--- src/rtl/discrete_mapper_pkg.sv ---
// Shared types and constants for the discrete NES mapper block.
// Contents:
//   mapper_mode_e : board family selected by the MODE parameter
//   wr_state_e    : states of the M2-qualified write capture machine
//   AXROM_NT_BIT  : data bit that selects the single-screen nametable on AxROM
package discrete_mapper_pkg;

  typedef enum logic [1:0] {
    AXROM = 2'd0,
    UXROM = 2'd1,
    CNROM = 2'd2,
    GXROM = 2'd3
  } mapper_mode_e;

  typedef enum logic [1:0] {
    IDLE   = 2'd0,
    HIGH   = 2'd1,
    COMMIT = 2'd2
  } wr_state_e;

  localparam int AXROM_NT_BIT = 4;

endpackage

--- src/rtl/discrete_mapper_m2_edge_sync.sv ---
// Synchronises the raw CPU M2 strobe into the system clock domain and
// produces single-cycle rise/fall pulses of the synchronised level.
// Ports:
//   clk     : system clock (much faster than M2)
//   reset   : asynchronous, active-high
//   m2      : raw CPU M2
//   m2_s    : M2 after a 2-flop synchroniser
//   m2_rise : high for one clk on the first cycle m2_s is high
//   m2_fall : high for one clk on the first cycle m2_s is low
module m2_edge_sync (
  input  logic clk,
  input  logic reset,
  input  logic m2,
  output logic m2_s,
  output logic m2_rise,
  output logic m2_fall
);

  logic sync1_q, sync1_d;
  logic sync2_q, sync2_d;
  logic prev_q,  prev_d;

  always_comb begin
    sync1_d = m2;
    sync2_d = sync1_q;
    prev_d  = sync2_q;
  end

  always_ff @(posedge clk or posedge reset) begin
    if (reset) begin
      sync1_q <= 1'b0;
      sync2_q <= 1'b0;
      prev_q  <= 1'b0;
    end else begin
      sync1_q <= sync1_d;
      sync2_q <= sync2_d;
      prev_q  <= prev_d;
    end
  end

  assign m2_s    = sync2_q;
  assign m2_rise = sync2_q & ~prev_q;
  assign m2_fall = ~sync2_q & prev_q;

endmodule

--- src/rtl/discrete_mapper.sv ---
// Discrete NES mapper (AxROM / UxROM / CNROM / GxROM) running on the fast
// system clock. CPU writes to $8000-$FFFF are captured while synchronised M2
// is high and committed to the bank registers after M2 falls, provided M2
// stayed high for at least MIN_M2_HIGH clk cycles (shorter pulses are glitches).
// Optional build macro: DISCRETE_MAPPER_BUS_CONFLICT_EN -- when defined the
// committed value is ANDed with the ROM data seen during the write (not AxROM).
// Ports:
//   clk, reset                : system clock, async active-high reset
//   m2, cpu_addr, cpu_rw,
//   cpu_data_in, prg_data_in  : CPU-side cartridge edge signals
//   ppu_addr, ppu_rd, ppu_wr  : PPU-side cartridge edge signals (rd/wr active-low)
//   chr_ram, mirror_v         : board configuration from the ROM header
//   prg_addr, prg_oe          : PRG memory controller address / read enable
//   chr_addr, chr_ce, chr_oe,
//   chr_we                    : CHR memory controller controls
//   ciram_ce, ciram_a10       : console nametable RAM controls
//   bank_wr                   : one-clk pulse when the bank registers change
module discrete_mapper
  import discrete_mapper_pkg::*;
#(
  parameter int MODE          = 0,
  parameter int ADDR_BITS     = 23,
  parameter int PRG_BANK_BITS = 4,
  parameter int CHR_BANK_BITS = 2,
  parameter int MIN_M2_HIGH   = 4
) (
  input  logic                 clk,
  input  logic                 reset,
  input  logic                 m2,
  input  logic [15:0]          cpu_addr,
  input  logic                 cpu_rw,
  input  logic [7:0]           cpu_data_in,
  input  logic [7:0]           prg_data_in,
  input  logic [13:0]          ppu_addr,
  input  logic                 ppu_rd,
  input  logic                 ppu_wr,
  input  logic                 chr_ram,
  input  logic                 mirror_v,
  output logic [ADDR_BITS-1:0] prg_addr,
  output logic                 prg_oe,
  output logic [ADDR_BITS-1:0] chr_addr,
  output logic                 chr_ce,
  output logic                 chr_oe,
  output logic                 chr_we,
  output logic                 ciram_ce,
  output logic                 ciram_a10,
  output logic                 bank_wr
);

  localparam mapper_mode_e MODE_E = mapper_mode_e'(MODE);
  // Wide enough to hold MIN_M2_HIGH (and at least one bit).
  localparam int CNT_W = $clog2(MIN_M2_HIGH + 2);

  logic m2_s, m2_rise, m2_fall;

  m2_edge_sync u_m2_sync (
    .clk     (clk),
    .reset   (reset),
    .m2      (m2),
    .m2_s    (m2_s),
    .m2_rise (m2_rise),
    .m2_fall (m2_fall)
  );

  wr_state_e                state_q, state_d;
  logic [CNT_W-1:0]         cnt_q, cnt_d;
  logic                     wr_req_q, wr_req_d;
  logic [PRG_BANK_BITS-1:0] prg_bank_q, prg_bank_d;
  logic [CHR_BANK_BITS-1:0] chr_bank_q, chr_bank_d;
  logic                     nt_q, nt_d;
  logic                     bank_wr_q, bank_wr_d;
  logic                     capture_en;

  // Captured bus contents; never reset because wr_req_q qualifies them.
  logic [15:0]              wr_addr_q;
  logic [7:0]               wr_data_q;
  logic [7:0]               commit_data;

`ifdef DISCRETE_MAPPER_BUS_CONFLICT_EN
  logic [7:0]               rom_data_q;

  always_ff @(posedge clk) begin
    if (capture_en) rom_data_q <= prg_data_in;
  end

  // AxROM boards drive the data bus without conflict.
  assign commit_data = (MODE_E == AXROM) ? wr_data_q : (wr_data_q & rom_data_q);

  logic unused_capture;
  assign unused_capture = ^wr_addr_q;
`else
  assign commit_data = wr_data_q;

  logic unused_capture;
  assign unused_capture = ^{prg_data_in, wr_addr_q};
`endif

  always_ff @(posedge clk) begin
    if (capture_en) begin
      wr_addr_q <= cpu_addr;
      wr_data_q <= cpu_data_in;
    end
  end

  always_comb begin
    state_d    = state_q;
    cnt_d      = cnt_q;
    wr_req_d   = wr_req_q;
    prg_bank_d = prg_bank_q;
    chr_bank_d = chr_bank_q;
    nt_d       = nt_q;
    bank_wr_d  = 1'b0;
    capture_en = 1'b0;

    case (state_q)
      IDLE: begin
        cnt_d    = '0;
        wr_req_d = 1'b0;
        if (m2_rise) begin
          state_d    = HIGH;
          cnt_d      = CNT_W'(1);
          capture_en = 1'b1;
        end
      end

      HIGH: begin
        if (m2_fall) begin
          // Qualify on pulse length so M2 glitches never reach the registers.
          if (wr_req_q && (cnt_q >= CNT_W'(MIN_M2_HIGH))) begin
            state_d = COMMIT;
          end else begin
            state_d  = IDLE;
            wr_req_d = 1'b0;
          end
          cnt_d = '0;
        end else begin
          // Re-capture every high cycle so the last one wins.
          capture_en = 1'b1;
          if (cnt_q < CNT_W'(MIN_M2_HIGH)) cnt_d = cnt_q + CNT_W'(1);
        end
      end

      COMMIT: begin
        bank_wr_d = 1'b1;
        case (MODE_E)
          AXROM: begin
            prg_bank_d = PRG_BANK_BITS'(commit_data);
            nt_d       = commit_data[AXROM_NT_BIT];
          end
          UXROM: prg_bank_d = PRG_BANK_BITS'(commit_data);
          CNROM: chr_bank_d = CHR_BANK_BITS'(commit_data);
          default: begin
            prg_bank_d = PRG_BANK_BITS'(commit_data[5:4]);
            chr_bank_d = CHR_BANK_BITS'(commit_data[1:0]);
          end
        endcase
        wr_req_d = 1'b0;
        cnt_d    = '0;
        state_d  = IDLE;
        // A new M2 cycle may already have started; do not lose its first cycle.
        if (m2_s) begin
          state_d    = HIGH;
          cnt_d      = CNT_W'(1);
          capture_en = 1'b1;
        end
      end

      default: begin
        state_d  = IDLE;
        cnt_d    = '0;
        wr_req_d = 1'b0;
      end
    endcase

    if (capture_en) wr_req_d = cpu_addr[15] & ~cpu_rw;
  end

  always_ff @(posedge clk or posedge reset) begin
    if (reset) begin
      state_q    <= IDLE;
      cnt_q      <= '0;
      wr_req_q   <= 1'b0;
      prg_bank_q <= '0;
      chr_bank_q <= '0;
      nt_q       <= 1'b0;
      bank_wr_q  <= 1'b0;
    end else begin
      state_q    <= state_d;
      cnt_q      <= cnt_d;
      wr_req_q   <= wr_req_d;
      prg_bank_q <= prg_bank_d;
      chr_bank_q <= chr_bank_d;
      nt_q       <= nt_d;
      bank_wr_q  <= bank_wr_d;
    end
  end

  assign bank_wr = bank_wr_q;

  logic [PRG_BANK_BITS-1:0] ux_bank;
  assign ux_bank = cpu_addr[14] ? {PRG_BANK_BITS{1'b1}} : prg_bank_q;

  always_comb begin
    case (MODE_E)
      AXROM, GXROM: prg_addr = ADDR_BITS'({prg_bank_q, cpu_addr[14:0]});
      UXROM:        prg_addr = ADDR_BITS'({ux_bank, cpu_addr[13:0]});
      default:      prg_addr = ADDR_BITS'(cpu_addr[14:0]);
    endcase
  end

  assign prg_oe = cpu_addr[15] & cpu_rw;

  assign chr_addr = ((MODE_E == CNROM) || (MODE_E == GXROM))
                  ? ADDR_BITS'({chr_bank_q, ppu_addr[12:0]})
                  : ADDR_BITS'(ppu_addr[12:0]);

  assign chr_ce    = ~ppu_addr[13];
  assign ciram_ce  = ~ppu_addr[13];
  assign chr_oe    = ~ppu_rd;
  assign chr_we    = chr_ram & ~ppu_wr;
  assign ciram_a10 = (MODE_E == AXROM) ? nt_q
                   : (mirror_v ? ppu_addr[10] : ppu_addr[11]);

endmodule

--- config.mk ---
export PLATFORM = asap7
export DESIGN_NAME = discrete_mapper
export DESIGN_NICKNAME = d
export VERILOG_FILES = /design/src/rtl/discrete_mapper_pkg.sv /design/src/rtl/discrete_mapper_m2_edge_sync.sv /design/src/rtl/discrete_mapper.sv
export SDC_FILE = /design/constraint.sdc
export NUM_CORES = 1
export LEC_CHECK = 0
export BUFFER_PORTS_ARGS = -buffer_cell BUFx2_ASAP7_75t_R
export CORE_UTILIZATION = 46
export CORNER = WC
export DETAILED_ROUTE_END_ITERATION = 16
export PLACE_DENSITY = 0.87
export SYNTH_ARGS = -nofsm -noshare
export SYNTH_HDL_FRONTEND = slang
export SYNTH_SLANG_ARGS = --single-unit
--- constraint.sdc ---
# times in ps, capacitances in fF
create_clock -name clk -period 720 [get_ports clk]
set_clock_uncertainty 5 [all_clocks]
set_input_delay 144 -clock clk [delete_from_list [all_inputs] [get_ports clk]]
set_output_delay 144 -clock clk [all_outputs]
set_load 0.5 [all_outputs]
==> results.yml, run 1 <==
drt:
  detailedRoute.firstPassIterationCount: 2
  post-route-drc-count: 0
  dr_total_vias: 1245
  post_drt_via_cell_ratio: 5.873
  drt-wirelength-per-cell_um: 1.377
  m3_wirelength_um: 121
  route.layer.m2.wl_um: 101
  initialDrtViolationCount: 38
  routed-wl-m4_um: 46
  routed_wire_length_um: 292
  ant_nets: 0
clocking:
  max-clock-path-buffers: 2
  cts-root-buf: "BUFx2_ASAP7_75t_R"
  h-tree-depth: 1
  cts-buffers-inserted: 3
  clock_latency_ps: 69
  clk_pin_slew_worst_paths_ps: 50
  total_of_hold_buffers_inserted_after_clock_tree_synthesis: 0
  clock_sink_count: 20
  post_cts_resized: 0
  tritoncts: "done"
  cts_post_setup_buffers_inserted: 0
synthesis:
  synth.area.top_cells: "DFFASRHQNx1_ASAP7_75t_R 30%, BUFx2_ASAP7_75t_R 17%, DFFHQNx1_ASAP7_75t_R 7.7%"
  synth_top_area_share_pct: 29.91
  post_synthesis_register_bit_count: 20
  synth_xor_xnor_area_share_pct: 0.8436
  yosysSeqAreaShare_pct: 37.58
  average_cell_area_after_synthesis_um2: 0.1188
  post_synth_and_or_nand_nor_area_fraction_pct: 23.77
  synth_adder_area_share_pct: 0
  synth.largest_area_cell: "DFFASRHQNx1_ASAP7_75t_R"
  yosysUniqueCellTypes: 28
  post-synth-top-count-cell: "BUFx2_ASAP7_75t_R"
  synth-compound-area-share_pct: 11.43
  yosysWarningCount: 1
  ys_top_cells_by_count: "44 x BUFx2_ASAP7_75t_R, 22 x INVx1_ASAP7_75t_R, 15 x DFFASRHQNx1_ASAP7_75t_R, 12 x OR3x1_ASAP7_75t_R"
  postSynthCellCount: 160
  synthesis.area_um2: 19.01
  async_sr_flop_fraction_pct: 75.00
  synthFlopType: "DFFASRHQNx1_ASAP7_75t_R"
  synth_comb_area_leader: "buffers and inverters"
setup_path:
  critPathLaunchType: "register"
  worstPathBufferInverterCount: 0
  path_delay_family: "simple AND/OR/NAND/NOR gates"
  crit_path_max_incr_delay_ps: 184
  timing.critical_path.required_ps: 786
  worstPathCellList: "NOR2x1, OR4x1, AND5x1"
  crit_path_end_kind: "register"
  worst-endpoint-arrival_ps: 465
  cp_slowest_cell: "DFFASRHQNx1_ASAP7_75t_R"
  crit_type: "register to register"
  path_max_fanout: 15
grt:
  first_global_vias: 1098
  global_route.usage.total_pct: 5.054
  pin_count_of_the_biggest_net_entering_global_routing: 16
  grt_first_pass_wirelength_um: 456
  grt_overflow_total: 0
min_path:
  min-delay-path-class: "register to register"
floorplanning:
  die_y_um: 8.428
  die_area_um2: 71.03
  std_cell_rows: 23
  boundaryPins: 107
  floorplan.initialDensity_pct: 48.05
  die_w_um: 8.428
  floorplan.core_area_um2: 39.57
finish:
  final_layout_size_suffix_gt1_share_pct: 30.12
  syn_to_final_growth_pct: 3.453
  layout.nets: 221
  inserted_diodes: 0
  cell_count_final_fillers_out: 212
  final_util_pct: 49.71
outcome:
  status: "complete, no violations"
timing:
  setup_viol: 0
  grt_setup_unrepaired: "no"
  layout_worst_path_cycle_share_pct: 55.33
  report.final.hold_viol_count: 0
  worst_pin_slew_ps: 212.7
  timing.fmax_ghz: 2.510
  fin_setup_tns_ps: 0
  slew-limit-headroom_pct: 33.54
  final_min_period_ps: 398.4
  timing_max_transition_violations_final: 0
place:
  post-place-cells: 208
  buffers_on_ports: 24
  place_congestion: 0.4783
  dp_hpwl_um: 233.4
flow_run:
  max_cap_viol_count: 0
power_and_ir_drop:
  power.leakage_nw: 183.6
  irDropWorstVdd_mv: 0.8574
  totalPowerFinal_mw: 0.04943
  power-per-cell-area_nw_per_um2: 2513
## placed cells by master, fill, tap and decap left out
cell / instances
OA211x2_ASAP7_75t_R: 3
AOI21x1_ASAP7_75t_R: 1
DFFHQNx1_ASAP7_75t_R: 5
OAI21x1_ASAP7_75t_R: 1
XNOR2x2_ASAP7_75t_R: 1
AND5x1_ASAP7_75t_R: 5
OR3x1_ASAP7_75t_R: 12
AND2x4_ASAP7_75t_R: 1
NOR2x1_ASAP7_75t_R: 3
INVx1_ASAP7_75t_R: 22
OR4x1_ASAP7_75t_R: 10
TIELOx1_ASAP7_75t_R: 14
AO21x2_ASAP7_75t_R: 1
TIEHIx1_ASAP7_75t_R: 15
AND3x1_ASAP7_75t_R: 1
INVx3_ASAP7_75t_R: 1
NAND2x2_ASAP7_75t_R: 1
NAND2x1_ASAP7_75t_R: 2
INVx2_ASAP7_75t_R: 1
AO21x1_ASAP7_75t_R: 10
AND4x2_ASAP7_75t_R: 2
DFFASRHQNx1_ASAP7_75t_R: 15
BUFx2_ASAP7_75t_R: 27
OA21x2_ASAP7_75t_R: 6
AND2x2_ASAP7_75t_R: 4
AND5x2_ASAP7_75t_R: 1
OR2x6_ASAP7_75t_R: 1
## state kept, by name (all words and copies together) (netlist names)
name,count
cnt_q,3
wr_req_q,1
u_m2_sync.prev_q,1
bank_wr,1
u_m2_sync.m2_s,1
u_m2_sync.sync1_q,1
prg_bank_q,4
commit_data,5
state_q,2
ciram_a10,1
## per-stage QoR
stage,area [um2],hold WS [ps],worst slack [ps]
5_1_grt,19.67,60.01,309.1
6_report,19.67,62.10,321.6
2_1_floorplan,20.19,62.23,391.4
3_3_place_gp,19.38,63.03,330.9
3_5_place_dp,19.38,63.84,326.2
4_1_cts,19.67,62.47,321.1
## final timing paths
kind,from,endpoint,cells past startpoint,slack (ps)
max,state_q[0],commit_data[3],3,322
min,u_m2_sync.sync1_q,u_m2_sync.m2_s,1,62
max reg2reg,state_q[0],commit_data[3],3,322
min reg2reg,u_m2_sync.sync1_q,u_m2_sync.m2_s,1,62
max in group asynchronous,reset,state_q[1],2,557
min in group asynchronous,reset,prg_bank_q[2],2,105
## layer usage
metal,global-route usage [%],up-vias
M1,-,468
M4,3.962,56
M6,0.4682,0
M2,10.56,627
M7,0,-
M3,8.708,84
M5,1.701,10
## area by class of cell
type	count	area (um2)
inverters	23	1.021
repair buffers	24	1.750
tie cells	29	1.268
well taps	46	1.341
multi-input cells	66	6.853
clock inverters	1	0.07290
clock buffers	3	0.2187
flip-flops and latches	20	7.144
fillers	223	19.90
## power by group
group | leakage [nW] | switching [mW] | internal, mW
logic | 134 | 0.00600 | 0.00689
registers | 46.1 | 0.00239 | 0.0223
clock network | 3.89 | 0.00783 | 0.00384
total | 184 | 0.0162 | 0.0330
## cell families after synthesis
kind of cell           count (synthesis)
buffers and inverters                 72
AND/OR/NAND/NOR                       43
AO/OA/AOI/OAI                         22
flip-flops                            20
other                                  2
XOR/XNOR                               1
(Power assumes the default switching activity.)
==> run 2, diff against run 1 <==
- CORE_UTILIZATION: 46 -> 39
- PLACE_DENSITY: 0.87 -> 0.79
- clock period: 720 -> 360 ps (I/O delays scaled with it)
==> run 2 against run 1 <==
Against the previous run:
- routed wire length increased by 7.5%
- via count increased by 1.1%
- worst setup slack got worse by 310 ps
- combinational power increased by 120%
- critical path type unchanged
- first-iteration DRC count increased by 21%
- sequential share of layout area decreased by 0.94 points
- register-to-register slack got worse by 310 ps
- global-route usage decreased by 0.18 points
- largest cell class unchanged
- critical path depth unchanged
- die area increased by 14%
==> results.yml, run 2 (synthesis results as in run 1) <==
power_and_ir_drop:
  irDropWorstVdd_mv: 1.335
  power-per-cell-area_nw_per_um2: 4965
  power.leakage_nw: 190.0
clocking:
  h-tree-depth: 1
  cts-buffers-inserted: 3
  clock_latency_ps: 71
  tritoncts: "done"
  clk_pin_slew_worst_paths_ps: 51
  clock_sink_count: 20
  cts-root-buf: "BUFx2_ASAP7_75t_R"
  max-clock-path-buffers: 2
  post_cts_resized: 0
min_path:
  whs_path_depth: 2
  min-delay-path-class: "input pin to register"
  hold_endpoint: "u_m2_sync.sync1_q"
  timing.hold.worst.start: "m2"
floorplanning:
  boundaryPins: 107
  die_w_um: 8.982
  floorplan.initialDensity_pct: 40.75
  die_y_um: 8.982
  floorplan.core_area_um2: 46.66
  std_cell_rows: 25
  die_area_um2: 80.68
timing:
  timing_max_transition_violations_final: 0
  report.final.hold_viol_count: 0
  setup_viol: 0
  worst_pin_slew_ps: 192.6
  timing.final.ws_setup_ps: 14.38
  hold-worst-slack_ps: 16.93
  slew-limit-headroom_pct: 39.81
  grt_setup_unrepaired: "no"
  timing.fmax_ghz: 2.893
  final_min_period_ps: 345.6
  fin_setup_tns_ps: 0
  layout_worst_path_cycle_share_pct: 96.01
finish:
  layout.nets: 226
  final_util_pct: 43.28
  final_layout_size_suffix_gt1_share_pct: 32.16
  fin_area_um2: 20.19
  syn_to_final_growth_pct: 6.213
  layout.cells.most_common: "BUFx2_ASAP7_75t_R"
  inserted_diodes: 0
  number_of_flip_flops_in_the_largest_register: 5
  n_fill_cell: 258
  most-common-layout-cells: "31 x BUFx2_ASAP7_75t_R, 22 x INVx1_ASAP7_75t_R, 15 x DFFASRHQNx1_ASAP7_75t_R, 15 x TIEHIx1_ASAP7_75t_R, 14 x TIELOx1_ASAP7_75t_R"
grt:
  pin_count_of_the_biggest_net_entering_global_routing: 16
  grt_first_pass_wirelength_um: 506
  global_route.usage.total_pct: 4.871
  grt_overflow_total: 0
  m2_usage_pct: 9.031
  globalRoutem3Util_pct: 9.751
  grt_use_m4_pct: 3.043
  first_global_vias: 1221
  gr-max-usage-layer: "M3"
drt:
  initialDrtViolationCount: 46
  post_drt_via_cell_ratio: 5.697
  routed_wire_length_um: 314
  dr_total_vias: 1259
  ant_nets: 0
  detailedRoute.firstPassIterationCount: 2
  drt-wirelength-per-cell_um: 1.421
  post-route-drc-count: 0
setup_path:
  rr_worst_depth: 3
  path_max_fanout: 10
  crit_path_max_incr_delay_ps: 142
  crit_path_end_kind: "register"
  cp_slowest_cell: "DFFASRHQNx1_ASAP7_75t_R"
  critical_path.reg2reg.endpoint: "commit_data[3]"
  ff2ff_setup_slack_ps: 14
  worst-endpoint-arrival_ps: 391
  critPathLaunchType: "register"
  reg2reg_from: "state_q[1]"
  timing.critical_path.required_ps: 405
  worstPathCellList: "NOR2x1, OR4x1, AND5x1"
  crit_type: "register to register"
flow_run:
  max_cap_viol_count: 0
place:
  dp_hpwl_um: 252.8
  place_congestion: 0.4884
  place_area_um2: 19.83
  buffers_on_ports: 24
  place_worst_setup_slack_ps: 23.55
outcome:
  status: "complete, no violations"
run 2: cell count changes in the layout (fill, tap and decap cells not counted), sizes merged:
cell  before  now
BUF       27   32
run 2: where the power goes:
| part | internal [mW] | total (mW) | switching [mW] |
|---|---|---|---|
| Sequential | 0.0446 | 0.0473 | 0.00270 |
| Clock | 0.00769 | 0.0239 | 0.0162 |
| Combinational | 0.0145 | 0.0291 | 0.0145 |
run 2: stage by stage:
| step | std cells | power [mW] |
|---|---|---|
| after global placement | 216 | 0.07684 |
| after detailed placement | 216 | 0.07757 |
| after CTS | 221 | 0.1007 |
| after floorplan | 187 | 0.07933 |
| after global routing | 221 | 0.1038 |
| final | 221 | 0.1003 |
run 2: worst max path at each step:
stage / startpoint / end / slack (ps) / cells after the start
after floorplan: state_q[0] / commit_data[0] / 48 / 5
after global placement: state_q[1] / commit_data[0] / 26 / 3
after detailed placement: state_q[1] / commit_data[0] / 24 / 3
after CTS: state_q[1] / commit_data[3] / 16 / 3
after global routing: state_q[1] / commit_data[1] / 7 / 3
final: state_q[1] / commit_data[3] / 14 / 3
run 2: repair_timing:
action | CTS | global route
hold buffers | 1 | 0
setup buffers | 0 | 0
endpoints found under the hold margin | 1 | 0
run 2: area by class of cell:
class | instances | area, um2 | share of cell area, %
Inverter | 23 | 1.021 | 5.054
Sequential cell | 20 | 7.144 | 35.38
Multi-Input combinational cell | 66 | 6.853 | 33.94
Tie cell | 29 | 1.268 | 6.282
Clock inverter | 1 | 0.07290 | 0.3610
Clock buffer | 3 | 0.2187 | 1.083
Timing Repair Buffer | 29 | 2.158 | 10.69
Tap cell | 50 | 1.458 | 7.220
run 2: critical path, delay by kind of cell (launching register included):
kind / cells / cell delay, ps
flops: 1 / 142
simple gates: 3 / 179
run 2: layer usage:
layer  vias up  wire, um
M4          59        43
M3          76       144
M5          18        20
M2         628       103
M1         478         -
M7           -         0
M6           0         2
==> run 3, diff against run 2 <==
- GPL_TIMING_DRIVEN: default -> 0
==> run 3 against run 2 <==
Against the previous run:
- sequential power barely moved
- power rose by 12%
- register-to-register slack improved by 9 ps
- flip-flop and latch count did not move
- largest cell class is now non-clock buffers
==> results.yml, run 3 (synthesis results as in run 1) <==
outcome:
  status: "complete, no violations"
clocking:
  clk_pin_slew_worst_paths_ps: 53
  cts_post_setup_buffers_inserted: 0
  clock_sink_count: 20
  max-clock-path-buffers: 2
  total_of_hold_buffers_inserted_after_clock_tree_synthesis: 1
  cts-root-buf: "BUFx2_ASAP7_75t_R"
  tritoncts: "done"
  post_cts_resized: 0
  clock_latency_ps: 70
  h-tree-depth: 1
  cts-buffers-inserted: 3
timing:
  fin_setup_tns_ps: 0
  report.final.hold_viol_count: 0
  worst_pin_slew_ps: 190.5
  final_min_period_ps: 337.0
  setup_viol: 0
  grt_setup_unrepaired: "no"
  timing_max_transition_violations_final: 0
  slew-limit-headroom_pct: 40.46
  timing.fmax_ghz: 2.967
  layout_worst_path_cycle_share_pct: 93.62
  hold-worst-slack_ps: 14.58
finish:
  inserted_diodes: 0
  final_layout_size_suffix_gt1_share_pct: 52.46
  area.sequential_um2: 7.144
  most-common-layout-cells: "100 x BUFx2_ASAP7_75t_R, 22 x INVx1_ASAP7_75t_R, 15 x DFFASRHQNx1_ASAP7_75t_R, 15 x TIEHIx1_ASAP7_75t_R, 14 x TIELOx1_ASAP7_75t_R"
  syn_to_final_growth_pct: 35.74
  layout.nets: 299
  number_of_flip_flops_in_the_largest_register: 5
  multi_input_area_um2: 6.853
  n_fill_cell: 276
  final_util_pct: 55.31
  layout.cells.most_common: "BUFx2_ASAP7_75t_R"
power_and_ir_drop:
  power-per-cell-area_nw_per_um2: 4342
  power.leakage_nw: 285.4
  totalPowerFinal_mw: 0.1120
  irDropWorstVdd_mv: 1.428
setup_path:
  worst-endpoint-arrival_ps: 381
  critPathLaunchType: "register"
  path_delay_family: "simple AND/OR/NAND/NOR gates"
  worstPathCellList: "BUFx6f, BUFx6f, NAND2x1, OR3x1, AND5x1"
  timing.critical_path.required_ps: 404
  cp_common_cell: "BUFx6f_ASAP7_75t_R"
  crit_path_max_incr_delay_ps: 103
  crit_type: "register to register"
  crit_path_end_kind: "register"
  worstPathBufferInverterCount: 2
  path_max_fanout: 10
  cp_slowest_cell: "DFFASRHQNx1_ASAP7_75t_R"
drt:
  routed_wire_length_um: 393
  ant_nets: 0
  detailedRoute.firstPassIterationCount: 2
  post_drt_via_cell_ratio: 5.255
  dr_total_vias: 1545
  initialDrtViolationCount: 55
  drt-wirelength-per-cell_um: 1.337
  post-route-drc-count: 0
floorplanning:
  die_y_um: 8.982
  die_w_um: 8.982
  std_cell_rows: 25
  die_area_um2: 80.68
  floorplan.core_area_um2: 46.66
  floorplan.initialDensity_pct: 40.75
  boundaryPins: 107
place:
  buffers_on_ports: 52
  dp_hpwl_um: 336.3
  place_congestion: 0.4840
grt:
  global_route.usage.total_pct: 6.135
  first_global_vias: 1622
  grt_overflow_total: 0
  grt_first_pass_wirelength_um: 628
  pin_count_of_the_biggest_net_entering_global_routing: 16
min_path:
  min-delay-path-class: "input pin to register"
flow_run:
  max_cap_viol_count: 0
## run 3: through the flow
step	std cells	area, um2	setup slack [ps]
floorplan	187	20.19	48.50
global placement	289	25.44	36.63
detailed placement	289	25.44	33.53
CTS	294	25.81	24.11
global route	294	25.81	19.61
finish	294	25.81	22.96
## run 3: power breakdown
group / internal (mW) / switching [mW]
clock: 0.00770 / 0.0160
combinational: 0.0236 / 0.0173
sequential: 0.0445 / 0.00261
## run 3: path summary, 6_finish.rpt
check                           cells after the start  slack [ps]                 to         startpoint
worst max-delay path                                5          23     commit_data[4]         state_q[0]
worst min-delay path                                2          15  u_m2_sync.sync1_q                 m2
worst max register to register                      5          23     commit_data[4]         state_q[0]
worst min register to register                      1          62     u_m2_sync.m2_s  u_m2_sync.sync1_q
max in group asynchronous                           2         270   u_m2_sync.prev_q              reset
min in group asynchronous                           2          33      prg_bank_q[0]              reset
## run 3: worst register-to-register path, delay by kind of cell, from the launching register on
kind	cells	stage delay, ps
buffers and inverters	2	73
flip-flops	1	103
AND/OR/NAND/NOR	3	136
## run 3: layout make-up
class / instances / area share, %
Buffer: 49 / 15.14
Clock buffer: 3 / 0.8475
Clock inverter: 1 / 0.2825
Inverter: 23 / 3.955
Multi-Input combinational cell: 66 / 26.55
Sequential cell: 20 / 27.68
Tap cell: 50 / 5.650
Tie cell: 29 / 4.915
Timing Repair Buffer: 53 / 14.97
## run 3: per-layer routing
metal	vias to the layer above	routed length [um]	GRT usage, %
M1	624	-	-
M2	718	116	10.99
M3	137	172	11.32
M4	66	55	4.145
M5	0	49	3.956
M6	0	0	0
M7	-	0	0
